[src/rtl/calendar_pkg.sv]
// Shared definitions for the BCD calendar counter.
//   - BCD month constants JAN..DEC
//   - bcd_valid         : nibble is a legal BCD digit
//   - is_leap_bcd       : leap-year test on a 4-digit BCD year
//   - days_in_month_bcd : last day of a month, returned as 2-digit BCD
//   - bcd2_inc/bcd2_dec : 2-digit BCD step helpers for day and month
package calendar_pkg;

    localparam logic [7:0] JAN = 8'h01;
    localparam logic [7:0] FEB = 8'h02;
    localparam logic [7:0] MAR = 8'h03;
    localparam logic [7:0] APR = 8'h04;
    localparam logic [7:0] MAY = 8'h05;
    localparam logic [7:0] JUN = 8'h06;
    localparam logic [7:0] JUL = 8'h07;
    localparam logic [7:0] AUG = 8'h08;
    localparam logic [7:0] SEP = 8'h09;
    localparam logic [7:0] OCT = 8'h10;
    localparam logic [7:0] NOV = 8'h11;
    localparam logic [7:0] DEC = 8'h12;

    function automatic logic bcd_valid(input logic [3:0] nibble);
        return nibble <= 4'd9;
    endfunction

    // Two BCD digits T,U are divisible by 4 exactly when
    // (T even and U in {0,4,8}) or (T odd and U in {2,6}).
    function automatic logic div4_bcd(input logic [7:0] tu);
        logic [3:0] u;
        u = tu[3:0];
        if (tu[4] == 1'b0)
            return (u == 4'd0) || (u == 4'd4) || (u == 4'd8);
        else
            return (u == 4'd2) || (u == 4'd6);
    endfunction

    // Century years (low digits 00) fall back to the high digits under the
    // Gregorian rule, which is the same as "divisible by 400". Year 0000
    // passes either way.
    function automatic logic is_leap_bcd(input logic [15:0] year, input logic gregorian);
        if (gregorian && (year[7:0] == 8'h00))
            return div4_bcd(year[15:8]);
        else
            return div4_bcd(year[7:0]);
    endfunction

    // Unknown months report 31 so that an out-of-range day still reaches a
    // boundary and recovers on the next tick.
    function automatic logic [7:0] days_in_month_bcd(input logic [7:0] month, input logic leap);
        case (month)
            APR, JUN, SEP, NOV: return 8'h30;
            FEB:                return leap ? 8'h29 : 8'h28;
            default:            return 8'h31;
        endcase
    endfunction

    function automatic logic [7:0] bcd2_inc(input logic [7:0] v);
        if (v[3:0] >= 4'd9)
            return {v[7:4] + 4'd1, 4'd0};
        else
            return {v[7:4], v[3:0] + 4'd1};
    endfunction

    function automatic logic [7:0] bcd2_dec(input logic [7:0] v);
        if (v[3:0] == 4'd0)
            return {v[7:4] - 4'd1, 4'd9};
        else
            return {v[7:4], v[3:0] - 4'd1};
    endfunction

endpackage

[src/rtl/calendar_counter_bcd_updown_digits.sv]
// N-digit BCD up/down counter with synchronous load and enable.
//   clk, rst_n  : clock, async active-low reset (count = RST_VAL)
//   en_i        : step one count this cycle
//   down_i      : 0 count up, 1 count down
//   load_i      : load load_val_i (wins over en_i)
//   load_val_i  : BCD value to load
//   count_o     : current BCD count
//   wrap_o      : en_i & !load_i & count is at all-9s (up) / all-0s (down)
module bcd_updown_digits #(
    parameter int unsigned     N       = 4,
    parameter logic [4*N-1:0]  RST_VAL = '0
) (
    input  logic           clk,
    input  logic           rst_n,
    input  logic           en_i,
    input  logic           down_i,
    input  logic           load_i,
    input  logic [4*N-1:0] load_val_i,
    output logic [4*N-1:0] count_o,
    output logic           wrap_o
);

    logic [4*N-1:0] count_q, count_d;
    logic           chain_end;

    // Ripple a carry/borrow from the least significant digit. A digit above
    // 9 is treated as the top of its range going up and clamps to 9 going
    // down, so a corrupted value recovers instead of locking up.
    always_comb begin
        logic       c;
        logic [3:0] dig;
        // NOTE: every always_comb output gets a default first so no path
        // leaves it unassigned and a latch is never inferred.
        count_d = count_q;
        c       = 1'b1;
        for (int i = 0; i < int'(N); i++) begin
            dig = count_q[4*i +: 4];
            if (c) begin
                if (!down_i) begin
                    if (dig >= 4'd9) begin
                        dig = 4'd0;
                    end else begin
                        dig = dig + 4'd1;
                        c   = 1'b0;
                    end
                end else begin
                    if (dig == 4'd0) begin
                        dig = 4'd9;
                    end else if (dig > 4'd9) begin
                        dig = 4'd9;
                        c   = 1'b0;
                    end else begin
                        dig = dig - 4'd1;
                        c   = 1'b0;
                    end
                end
            end
            if (en_i)
                count_d[4*i +: 4] = dig;
        end
        chain_end = c;
        if (load_i)
            count_d = load_val_i;
    end

    // NOTE: state registers use non-blocking assignments; only the state is
    // reset, the next-state logic is purely combinational.
    always_ff @(posedge clk or negedge rst_n) begin
        if (!rst_n)
            count_q <= RST_VAL;
        else
            count_q <= count_d;
    end

    assign count_o = count_q;
    assign wrap_o  = en_i & ~load_i & chain_end;

endmodule

[src/rtl/calendar_counter.sv]
// BCD calendar date counter (YYYY-MM-DD) with up/down tick and validated load.
//   clk, rst_n  : clock, async active-low reset (date = RST_YEAR/MONTH/DAY)
//   tick        : advance one day (strobe), direction from down
//   down        : 0 increment, 1 decrement
//   load        : load ld_year/ld_month/ld_day (wins over tick)
//   ld_*        : BCD date to load; rejected if not a real date
//   year_bcd, month_bcd, day_bcd : current date
//   leapyear    : current year is a leap year (combinational)
//   carry_month : tick crosses a month boundary this cycle (combinational)
//   carry_year  : tick crosses a year boundary this cycle (combinational)
//   load_err    : previous cycle's load was rejected (registered pulse)
module calendar_counter
    import calendar_pkg::*;
#(
    parameter logic [15:0] RST_YEAR  = 16'h2019,
    parameter logic [7:0]  RST_MONTH = 8'h01,
    parameter logic [7:0]  RST_DAY   = 8'h01,
    parameter bit          GREGORIAN = 1'b1
) (
    input  logic        clk,
    input  logic        rst_n,
    input  logic        tick,
    input  logic        down,
    input  logic        load,
    input  logic [15:0] ld_year,
    input  logic [7:0]  ld_month,
    input  logic [7:0]  ld_day,
    output logic [15:0] year_bcd,
    output logic [7:0]  month_bcd,
    output logic [7:0]  day_bcd,
    output logic        leapyear,
    output logic        carry_month,
    output logic        carry_year,
    output logic        load_err
);

    logic [7:0] day_q, day_d;
    logic [7:0] month_q, month_d;
    logic       load_err_q, load_err_d;

    logic       advance;
    logic [7:0] last_day;
    logic [7:0] prev_month;
    logic       at_first_day, at_last_day;
    logic       at_first_month, at_last_month;
    logic       ld_leap, ld_ok;
    logic [7:0] ld_last_day;
    logic       year_wrap_unused;

    assign leapyear = is_leap_bcd(year_bcd, GREGORIAN);
    assign last_day = days_in_month_bcd(month_q, leapyear);
    assign advance  = tick & ~load;

    // Magnitude compares on packed BCD keep digit ordering; using >= / <=
    // lets out-of-range values count as a boundary and recover.
    assign at_last_day    = day_q >= last_day;
    assign at_first_day   = day_q <= 8'h01;
    assign at_last_month  = month_q >= DEC;
    assign at_first_month = month_q <= JAN;

    assign carry_month = advance & (down ? at_first_day : at_last_day);
    assign carry_year  = carry_month & (down ? at_first_month : at_last_month);

    // Stepping back from January lands in December (always 31 days), so the
    // current year's leap flag is the right one whenever February is reached.
    assign prev_month = at_first_month ? DEC : bcd2_dec(month_q);

    assign ld_leap     = is_leap_bcd(ld_year, GREGORIAN);
    assign ld_last_day = days_in_month_bcd(ld_month, ld_leap);
    assign ld_ok = bcd_valid(ld_year[15:12]) & bcd_valid(ld_year[11:8])
                 & bcd_valid(ld_year[7:4])   & bcd_valid(ld_year[3:0])
                 & bcd_valid(ld_month[7:4])  & bcd_valid(ld_month[3:0])
                 & bcd_valid(ld_day[7:4])    & bcd_valid(ld_day[3:0])
                 & (ld_month >= JAN) & (ld_month <= DEC)
                 & (ld_day != 8'h00) & (ld_day <= ld_last_day);

    // Year only moves when the day/month pair rolls over the year boundary.
    bcd_updown_digits #(
        .N       (4),
        .RST_VAL (RST_YEAR)
    ) u_year (
        .clk        (clk),
        .rst_n      (rst_n),
        .en_i       (carry_year),
        .down_i     (down),
        .load_i     (load & ld_ok),
        .load_val_i (ld_year),
        .count_o    (year_bcd),
        .wrap_o     (year_wrap_unused)
    );

    always_comb begin
        day_d      = day_q;
        month_d    = month_q;
        load_err_d = 1'b0;
        if (load) begin
            load_err_d = ~ld_ok;
            if (ld_ok) begin
                day_d   = ld_day;
                month_d = ld_month;
            end
        end else if (tick) begin
            if (!down) begin
                if (at_last_day) begin
                    day_d   = 8'h01;
                    month_d = at_last_month ? JAN : bcd2_inc(month_q);
                end else begin
                    day_d = bcd2_inc(day_q);
                end
            end else begin
                if (at_first_day) begin
                    month_d = prev_month;
                    day_d   = days_in_month_bcd(prev_month, leapyear);
                end else begin
                    day_d = bcd2_dec(day_q);
                end
            end
        end
    end

    always_ff @(posedge clk or negedge rst_n) begin
        if (!rst_n) begin
            day_q      <= RST_DAY;
            month_q    <= RST_MONTH;
            load_err_q <= 1'b0;
        end else begin
            day_q      <= day_d;
            month_q    <= month_d;
            load_err_q <= load_err_d;
        end
    end

    assign day_bcd   = day_q;
    assign month_bcd = month_q;
    assign load_err  = load_err_q;

endmodule
[config.mk]
export PLATFORM = asap7
export DESIGN_NAME = calendar_counter
export DESIGN_NICKNAME = d
export VERILOG_FILES = /design/src/rtl/calendar_pkg.sv /design/src/rtl/calendar_counter_bcd_updown_digits.sv /design/src/rtl/calendar_counter.sv
export SDC_FILE = /design/constraint.sdc
export NUM_CORES = 1
export LEC_CHECK = 0
export ABC_AREA = 1
export CORE_ASPECT_RATIO = 1.75
export CORE_UTILIZATION = 55
export CORNER = TC
export CTS_CLUSTER_SIZE = 24
export DETAILED_ROUTE_END_ITERATION = 16
export DONT_BUFFER_PORTS = 1
export GPL_TIMING_DRIVEN = 0
export PLACE_DENSITY = 0.75
export SETUP_SLACK_MARGIN = 15.0
export SYNTH_ARGS = -nofsm -noshare
export SYNTH_HDL_FRONTEND = slang
export SYNTH_SLANG_ARGS = --single-unit
[constraint.sdc]
# times in ps, capacitances in fF
create_clock -name clk -period 550 [get_ports clk]
set_input_delay 0 -clock clk [delete_from_list [all_inputs] [get_ports clk]]
set_output_delay 0 -clock clk [all_outputs]
set_load 5 [all_outputs]
==> results of run 1 <==
[worst paths after layout]
path / from / endpoint / slack, ps / cells after the start
worst max-delay path: month_bcd[3]$_DFFE_PN0P_ / u_year.count_o[2]$_DFFE_PN0P_ / 105 / 14
worst min-delay path: ld_year[15] / u_year.count_o[15]$_DFFE_PN0P_ / 1 / 6
worst max register to register: month_bcd[3]$_DFFE_PN0P_ / u_year.count_o[2]$_DFFE_PN0P_ / 105 / 14
worst min register to register: u_year.count_o[0]$_DFFE_PN1P_ / u_year.count_o[0]$_DFFE_PN1P_ / 72 / 2
max in group asynchronous: rst_n / month_bcd[3]$_DFFE_PN0P_ / 488 / 5
min in group asynchronous: rst_n / u_year.count_o[4]$_DFFE_PN1P_ / 10 / 5
[through the flow]
stage	util	setup WS (ps)
global placement	0.6016	120.4
global route	0.6753	89.07
CTS	0.6753	106.7
finish	0.6753	104.9
floorplan	-	166.5
detailed placement	0.6016	118.5
[cell type report]
cell class,instances,area share
clock buffers,8,0.01442
plain buffers,20,0.02686
well taps,102,0.04029
multi-input cells,407,0.5744
repair buffers,96,0.09481
tie cells,33,0.01955
inverters,92,0.06024
flip-flops and latches,33,0.1695
[state kept, by name, summed over array words and instances, names as in the netlist]
register,cells
load_err,1
month_bcd,8
u_year.count_o,16
day_bcd,8
[layer usage]
metal,routed length (um),vias up,part of all wire
M1,-,2039,-
M2,410,2846,0.26
M3,906,334,0.58
M4,165,66,0.11
M5,86,0,0.055
M6,0,0,0
M7,0,-,0
[worst reg2reg max path, stage by stage (launching register included)]
cell	delay [ps]
DFFASRHQNx1	81
NAND2x1	45
NOR2x1	36
NAND2x1	28
NAND2x1	14
NAND2x1	17
INVx1	14
OAI21x1	12
NAND2x2	16
OAI21x1	35
NOR2x2	38
INVx1	27
NAND2x1	27
OAI21x1	18
BUFx2	22
[synthesized netlist by cell type, types with 2 or more instances]
library cell,number
AND2x2,23
AND3x1,14
AND4x1,3
AND5x1,2
AO21x1,39
AO221x1,4
AO22x1,4
AO32x1,9
AOI21x1,33
AOI22x1,4
BUFx2,12
BUFx6f,7
DFFASRHQNx1,33
INVx1,73
INVx2,14
INVx4,3
NAND2x1,69
NAND2x2,7
NAND3x1,13
NOR2x1,84
NOR2x2,4
NOR3x1,7
OA21x2,15
OAI21x1,44
OR3x1,9
OR4x1,4
XOR2x2,10
[cell families (layout without fill, tap and decap cells)]
logic type | Yosys count | after routing | synth area share
xor+xnor | 10 | 10 | 0.02613
compound gates | 156 | 156 | 0.2810
buf+inv | 112 | 216 | 0.1048
flops | 33 | 33 | 0.2038
simple gates | 241 | 241 | 0.3836
other cells | 1 | 33 | 0.0007126
[report_power, final]
part,internal (mW),switching (mW)
combinational,0.232,0.365
sequential,0.105,0.0363
clock,0.0361,0.0274
total,0.374,0.429
==> flow_metrics.env, run 1 <==
export IMPL_status="completed"
export IMPL_crit_path_end_kind="flip-flop"
export IMPL_drive_gt1_frac=0.2990
export IMPL_cts_htree_levels=2
export IMPL_synth_warning_count=1
export IMPL_core_area_um2=109.3
export IMPL_track_usage=0.1214
export IMPL_ys_flop_type="DFFASRHQNx1"
export IMPL_dr_pass1_iters=4
export IMPL_drt_wl_total_mm=1.569
export IMPL_ctsResizeCount=0
export IMPL_maxSlewViolCount=0
export IMPL_io_pins=73
export IMPL_clock_skew_ps=4.171
export IMPL_cap_viol_max_count=0
export IMPL_start_util=0.5616
export IMPL_synthArstFlopShare=1.000
export IMPL_setup_tns_final_ps=0
export IMPL_first_iter_violations=123
export IMPL_dp_cells=687
export IMPL_synth_avg_cell_area_um2=0.1110
export IMPL_period_share=0.8092
export IMPL_critPathTopFamily="simple AND/OR/NAND/NOR gates"
export IMPL_die_w_um=9.985
export IMPL_cts_sinks=33
export IMPL_yosys_top_cells_area="DFFASRHQNx1 20%, NOR2x1 12%, NAND2x1 9.8%"
export IMPL_fin_nets=725
export IMPL_cts_tree="done"
export IMPL_dieArea_um2=159.5
export IMPL_fillerInstances=609
export IMPL_grt_pass1_vias=5213
export IMPL_power_per_cell_area_nw_per_um2=10870
export IMPL_dp_hpwl_mm=1.194
export IMPL_m2_usage=0.2080
export IMPL_route_vias_total=5285
export IMPL_crit_top_cell="NAND2x1"
export IMPL_gr_max_usage_layer="M3"
export IMPL_multi_input_area_um2=42.40
export IMPL_synthesis_area_um2=61.38
export IMPL_antennaDiodeCount=0
export IMPL_routed_via_density=6.681
export IMPL_crit_chain="NAND2x1 -> NOR2x1 -> NAND2x1 -> NAND2x1 -> NAND2x1 -> INVx1 -> OAI21x1 -> NAND2x2 -> OAI21x1 -> NOR2x2 -> INVx1 -> NAND2x1 -> OAI21x1 -> BUFx2"
export IMPL_drt_wirelength_per_cell_um=1.984
export IMPL_area_growth_pct=20.26
export IMPL_die_h_um=15.97
export IMPL_cp_max_fo=5
export IMPL_peakVddDrop_uv=2571
export IMPL_port_buffers=0
export IMPL_netlist_area_leader_share=0.2038
export IMPL_path_class="reg2reg"
export IMPL_path_buf_inv=3
export IMPL_post_synth_inst_count=553
export IMPL_cts_buffers=5
export IMPL_clkLatencyLatePin_ps=57
export IMPL_setup_violations=0
export IMPL_hold_violations=0
export IMPL_grt_max_degree=28
export IMPL_place_area_um2=65.76
export IMPL_critPathMaxStageDelay_ps=81
export IMPL_mostFrequentLayoutCells="108 x BUFx2, 84 x NOR2x1, 73 x INVx1"
export IMPL_path_clk_slew_ps=22
export IMPL_layout_commonest_cell="BUFx2"
export IMPL_drc=0
export IMPL_cp_slowest_cell="DFFASRHQNx1"
export IMPL_tightest_slew_ps=136.5
export IMPL_post_cts_setup_buffer_count=0
export IMPL_fmax_mhz=2247
export IMPL_arrival_ps=485
export IMPL_ant_nets=0
export IMPL_hp_class="in2reg"
export IMPL_clk_path_buf_depth=2
export IMPL_seq_area_frac_synth=0.2038
export IMPL_ys_seq_elements=33
export IMPL_synth_cell_types=37
export IMPL_cts_root_buf="BUFx4"
export IMPL_worst_setup_path_start_kind="flip-flop"
export IMPL_rsz0062_at_grt="false"
export IMPL_final_cells=791
export IMPL_holdWs_ps=1.352
export IMPL_cts_hold_buf=96
export IMPL_rows=51
export IMPL_overflow=0
export IMPL_power_total_mw=0.8027
export IMPL_gr_usage_m4=0.03125
export IMPL_yosysTopAreaCell="DFFASRHQNx1"
export IMPL_seq_area_um2=12.51
export IMPL_worstPathRequired_ps=590
export IMPL_fin_area_um2=73.82
export IMPL_leakagePower_nw=53.38
export IMPL_m3_usage=0.2944
export IMPL_gp_congestion=0.6278
export IMPL_grt_first_pass_wirelength_mm=2.473
export IMPL_relSlewSlack=0.5735
export IMPL_fin_crit_ps=445.1
Note: power is estimated with default switching activity, not from simulation.
==> run 2, diff against run 1 <==
Clock period 550 ps to 440 ps, I/O delays scaled along.
==> flow_metrics.env, run 2 (synthesized netlist as in run 1, its figures left out) <==
export IMPL_cap_viol_max_count=0
export IMPL_path_class="reg2reg"
export IMPL_cts_htree_levels=2
export IMPL_crit_path_end_kind="flip-flop"
export IMPL_cts_buffers=5
export IMPL_dr_pass1_iters=4
export IMPL_drt_wirelength_per_cell_um=1.973
export IMPL_start_util=0.5616
export IMPL_grt_pass1_vias=5242
export IMPL_worstPathRequired_ps=478
export IMPL_route_vias_total=5362
export IMPL_cts_sinks=33
export IMPL_gp_congestion=0.6278
export IMPL_leakagePower_nw=56.24
export IMPL_drc=0
export IMPL_ant_nets=0
export IMPL_power_per_cell_area_nw_per_um2=13650
export IMPL_overflow=0
export IMPL_hold_violations=0
export IMPL_layout_commonest_cell="BUFx2"
export IMPL_core_area_um2=109.3
export IMPL_fmax_mhz=2418
export IMPL_grt_max_degree=28
export IMPL_setup_tns_final_ps=0
export IMPL_routed_via_density=6.620
export IMPL_period_share=0.9398
export IMPL_first_iter_violations=118
export IMPL_cp_max_fo=5
export IMPL_mostFrequentLayoutCells="109 x BUFx2, 82 x NOR2x1, 73 x INVx1"
export IMPL_drive_gt1_frac=0.3220
export IMPL_rows=51
export IMPL_die_w_um=9.985
export IMPL_maxSlewViolCount=0
export IMPL_port_buffers=0
export IMPL_worst_setup_path_start_kind="flip-flop"
export IMPL_peakVddDrop_uv=3358
export IMPL_seq_area_um2=12.51
export IMPL_io_pins=73
export IMPL_clk_path_buf_depth=2
export IMPL_cts_root_buf="BUFx4"
export IMPL_fin_nets=744
export IMPL_multi_input_area_um2=42.57
export IMPL_die_h_um=15.97
export IMPL_dp_hpwl_mm=1.194
export IMPL_tightest_slew_ps=134.6
export IMPL_setup_violations=0
export IMPL_dp_slack_ps=8.499
export IMPL_clock_skew_ps=4.154
export IMPL_path_clk_slew_ps=22
export IMPL_antennaDiodeCount=0
export IMPL_worst_slack_ps=26.48
export IMPL_area_growth_pct=23.42
export IMPL_rsz0062_at_grt="false"
export IMPL_fillerInstances=594
export IMPL_largest_reg_flops=16
export IMPL_track_usage=0.1221
export IMPL_status="completed"
export IMPL_dieArea_um2=159.5
export IMPL_relSlewSlack=0.5793
export IMPL_drt_wl_total_mm=1.598
export IMPL_cts_tree="done"
export IMPL_hp_class="in2reg"
export IMPL_fin_crit_ps=413.5
export IMPL_clkLatencyLatePin_ps=57
export IMPL_grt_first_pass_wirelength_mm=2.490
export IMPL_arrival_ps=451
## run 2: changes by cell type in the layout (fill, tap and decap cells not counted)
| cell | before | now |
|---|---|---|
| INVx2 | 14 | 10 |
| BUFx2 | 108 | 109 |
| NOR2x1 | 84 | 82 |
| NAND2x2 | 7 | 8 |
| BUFx3 | 1 | 18 |
| NOR2x2 | 4 | 6 |
| BUFx6f | 7 | 8 |
| NAND2x1 | 69 | 68 |
| INVx3 | 1 | 5 |
## run 2: worst max-delay path: stages (launching register included)
cell         delay, ps
DFFASRHQNx1         85
NAND2x2             32
NOR2x1              30
NAND2x1             25
NAND2x1             13
NAND2x1             17
INVx1               14
OAI21x1             12
NAND2x2             16
OAI21x1             35
NOR2x2              39
INVx1               27
NAND2x1             27
OAI21x1             17
## run 2: area by class of cell
type / instances / share of cell area
tie: 33 / 0.01905
timing repair buffer: 115 / 0.1149
multi-input combinational: 407 / 0.5620
clock buffer: 8 / 0.01405
buffer: 20 / 0.02617
tap: 102 / 0.03926
sequential: 33 / 0.1651
inverter: 92 / 0.05947
## run 2: stage by stage
stage | hold slack [ps] | instance area (um^2) | util | instances | total power [mW]
after detailed placement | -22.88 | 65.76 | 0.6016 | 687 | 0.8837
final | 0.8625 | 75.76 | 0.6931 | 810 | 1.034
after CTS | 0.8249 | 73.92 | 0.6763 | 792 | 0.9972
after global placement | -22.81 | 65.76 | 0.6016 | 687 | 0.8748
after global routing | 0.8573 | 75.76 | 0.6931 | 810 | 1.070
after floorplan | -26.67 | 62.78 | - | 585 | 0.8218
## run 2: timing repair
item                                    CTS  global route
pin swaps                                 1             5
setup buffers                             0            17
hold buffers                             97             0
cloned                                    0             1
endpoints found under the setup margin    6            16
endpoints found under the hold margin    66             0
gates resized for setup                   2             6
## run 2: routing by layer
metal	vias up	GRT usage	routed length, um
M1	2077	-	-
M2	2887	0.2087	419
M3	335	0.2968	932
M4	63	0.03202	166
M5	0	0.04424	79
M6	0	0	0
M7	-	0	0
## run 2: path summary, 6_finish.rpt
path / startpoint / end / slack, ps / cells past startpoint
min in group asynchronous: rst_n / u_year.count_o[4]$_DFFE_PN1P_ / 11 / 5
max in group asynchronous: rst_n / month_bcd[3]$_DFFE_PN0P_ / 378 / 5
min: ld_year[15] / u_year.count_o[15]$_DFFE_PN0P_ / 0.9 / 6
max reg2reg: month_bcd[2]$_DFFE_PN0P_ / u_year.count_o[2]$_DFFE_PN0P_ / 26 / 13
max: month_bcd[2]$_DFFE_PN0P_ / u_year.count_o[2]$_DFFE_PN0P_ / 26 / 13
min reg2reg: u_year.count_o[0]$_DFFE_PN1P_ / u_year.count_o[0]$_DFFE_PN1P_ / 72 / 2
## run 2: report_power, final
group | total (mW) | switching [mW] | internal, mW
Clock | 0.0794 | 0.0343 | 0.0451
Combinational | 0.781 | 0.472 | 0.310
Sequential | 0.173 | 0.0416 | 0.132
Total | 1.03 | 0.548 | 0.486
==> run 3, diff against run 2 <==
Settings changed: REMOVE_ABC_BUFFERS from default to 1.
==> flow_metrics.env, run 3 (synthesized netlist as in run 1, its figures left out) <==
export IMPL_status="completed"
export IMPL_relSlewSlack=0.5421
export IMPL_fin_nets=737
export IMPL_tightest_slew_ps=146.5
export IMPL_start_util=0.5616
export IMPL_power_per_cell_area_nw_per_um2=13770
export IMPL_path_clk_slew_ps=24
export IMPL_worst_slack_ps=19.85
export IMPL_die_h_um=15.97
export IMPL_setup_violations=0
export IMPL_clock_skew_ps=4.085
export IMPL_route_vias_total=5371
export IMPL_fin_crit_ps=420.2
export IMPL_dieArea_um2=159.5
export IMPL_fin_util=0.6880
export IMPL_leakagePower_nw=55.49
export IMPL_core_area_um2=109.3
export IMPL_rows=51
export IMPL_overflow=0
export IMPL_layout_commonest_cell="BUFx2"
export IMPL_cts_buffers=5
export IMPL_io_pins=73
export IMPL_die_w_um=9.985
export IMPL_mostFrequentLayoutCells="100 x BUFx2, 82 x NOR2x1, 73 x INVx1"
export IMPL_track_usage=0.1185
export IMPL_routed_via_density=6.689
export IMPL_worst_setup_path_start_kind="flip-flop"
export IMPL_grt_first_pass_wirelength_mm=2.421
export IMPL_dp_slack_ps=-31.85
export IMPL_hp_class="in2reg"
export IMPL_endpoint="u_year.count_o[11]$_DFFE_PN0P_"
export IMPL_grt_max_degree=28
export IMPL_peakVddDrop_uv=3779
export IMPL_r2r_slack_ps=20
export IMPL_place_area_um2=63.77
export IMPL_dr_pass1_iters=4
export IMPL_area_growth_pct=22.52
export IMPL_drive_gt1_frac=0.3195
export IMPL_power_total_mw=1.035
export IMPL_fmax_mhz=2380
export IMPL_rr_startpoint="u_year.count_o[4]$_DFFE_PN1P_"
export IMPL_arrival_ps=460
export IMPL_antennaDiodeCount=0
export IMPL_cts_sinks=33
export IMPL_ant_nets=0
export IMPL_worst_r2r_endpoint="u_year.count_o[11]$_DFFE_PN0P_"
export IMPL_worstPathRequired_ps=480
export IMPL_drt_wl_total_mm=1.592
export IMPL_dp_hpwl_mm=1.115
export IMPL_cts_htree_levels=2
export IMPL_maxSlewViolCount=0
export IMPL_cp_max_fo=5
export IMPL_cap_viol_max_count=0
export IMPL_crit_path_end_kind="flip-flop"
export IMPL_cts_root_buf="BUFx4"
export IMPL_period_share=0.9549
export IMPL_grt_pass1_vias=5044
export IMPL_cp_startpoint="u_year.count_o[4]$_DFFE_PN1P_"
export IMPL_first_iter_violations=120
export IMPL_worst_r2r_cell_count=13
export IMPL_gp_congestion=0.6078
export IMPL_clkLatencyLatePin_ps=57
export IMPL_port_buffers=0
export IMPL_hold_violations=0
export IMPL_holdWs_ps=0.9022
export IMPL_cts_tree="done"
export IMPL_largest_reg_flops=16
export IMPL_drt_wirelength_per_cell_um=1.983
export IMPL_drc=0
export IMPL_fin_area_um2=75.20
export IMPL_rsz0062_at_grt="true"
export IMPL_path_class="reg2reg"
export IMPL_clk_path_buf_depth=2
[run 3: per-layer routing]
metal	track usage	wire length [um]
M2	0.2109	429
M3	0.2872	915
M4	0.02920	180
M5	0.03712	66
M6	0	0
M7	0	0
[run 3: critical path: stages (launching register included)]
cell,delay (ps)
DFFASRHQNx1,83
NAND2x2,24
NOR2x1,18
NAND2x1,20
NOR2x1,19
AOI21x1,39
AOI21x1,23
NOR2x1,18
AOI21x1,34
NAND3x2,40
OAI21x1,20
BUFx6f,29
BUFx3,21
AOI21x1,11
[run 3: how the worst min path moves through the flow]
stage,end,cells after the start,start
after global placement,month_bcd[4]$_DFFE_PN0P_,0,rst_n
after detailed placement,month_bcd[0]$_DFFE_PN1P_,0,rst_n
final,u_year.count_o[9]$_DFFE_PN0P_,5,ld_year[9]
after floorplan,day_bcd[0]$_DFFE_PN1P_,0,rst_n
after global routing,u_year.count_o[9]$_DFFE_PN0P_,5,ld_year[9]
after CTS,u_year.count_o[7]$_DFFE_PN0P_,5,ld_year[7]
[run 3: power by group]
group	internal (mW)	switching [mW]	leakage [nW]	total [mW]
clock	0.0417	0.0336	1.28	0.0754
combinational	0.311	0.464	48.7	0.775
sequential	0.132	0.0528	5.48	0.185
[run 3: repair_timing]
action / 4_1_cts / 5_1_grt
resized for setup: 2 / 7
cloned: 0 / 2
setup buffers: 9 / 18
hold endpoints to repair: 66 / 0
hold buffers: 99 / 0
pin swaps: 1 / 10
endpoints found under the setup margin: 14 / 20
[run 3: area by class of cell]
cell class,count,area (um^2)
flip-flops and latches,33,12.51
multi-input cells,408,42.92
well taps,102,2.974
repair buffers,127,9.900
fillers,578,34.10
inverters,92,4.461
clock buffers,8,0.9914
tie cells,33,1.443
[run 3: through the flow]
stage / std cells / TNS, ps
floorplan: 565 / 0
detailed placement: 667 / -218.1
CTS: 783 / 0
finish: 803 / 0
global route: 803 / 0
global placement: 667 / -185.6
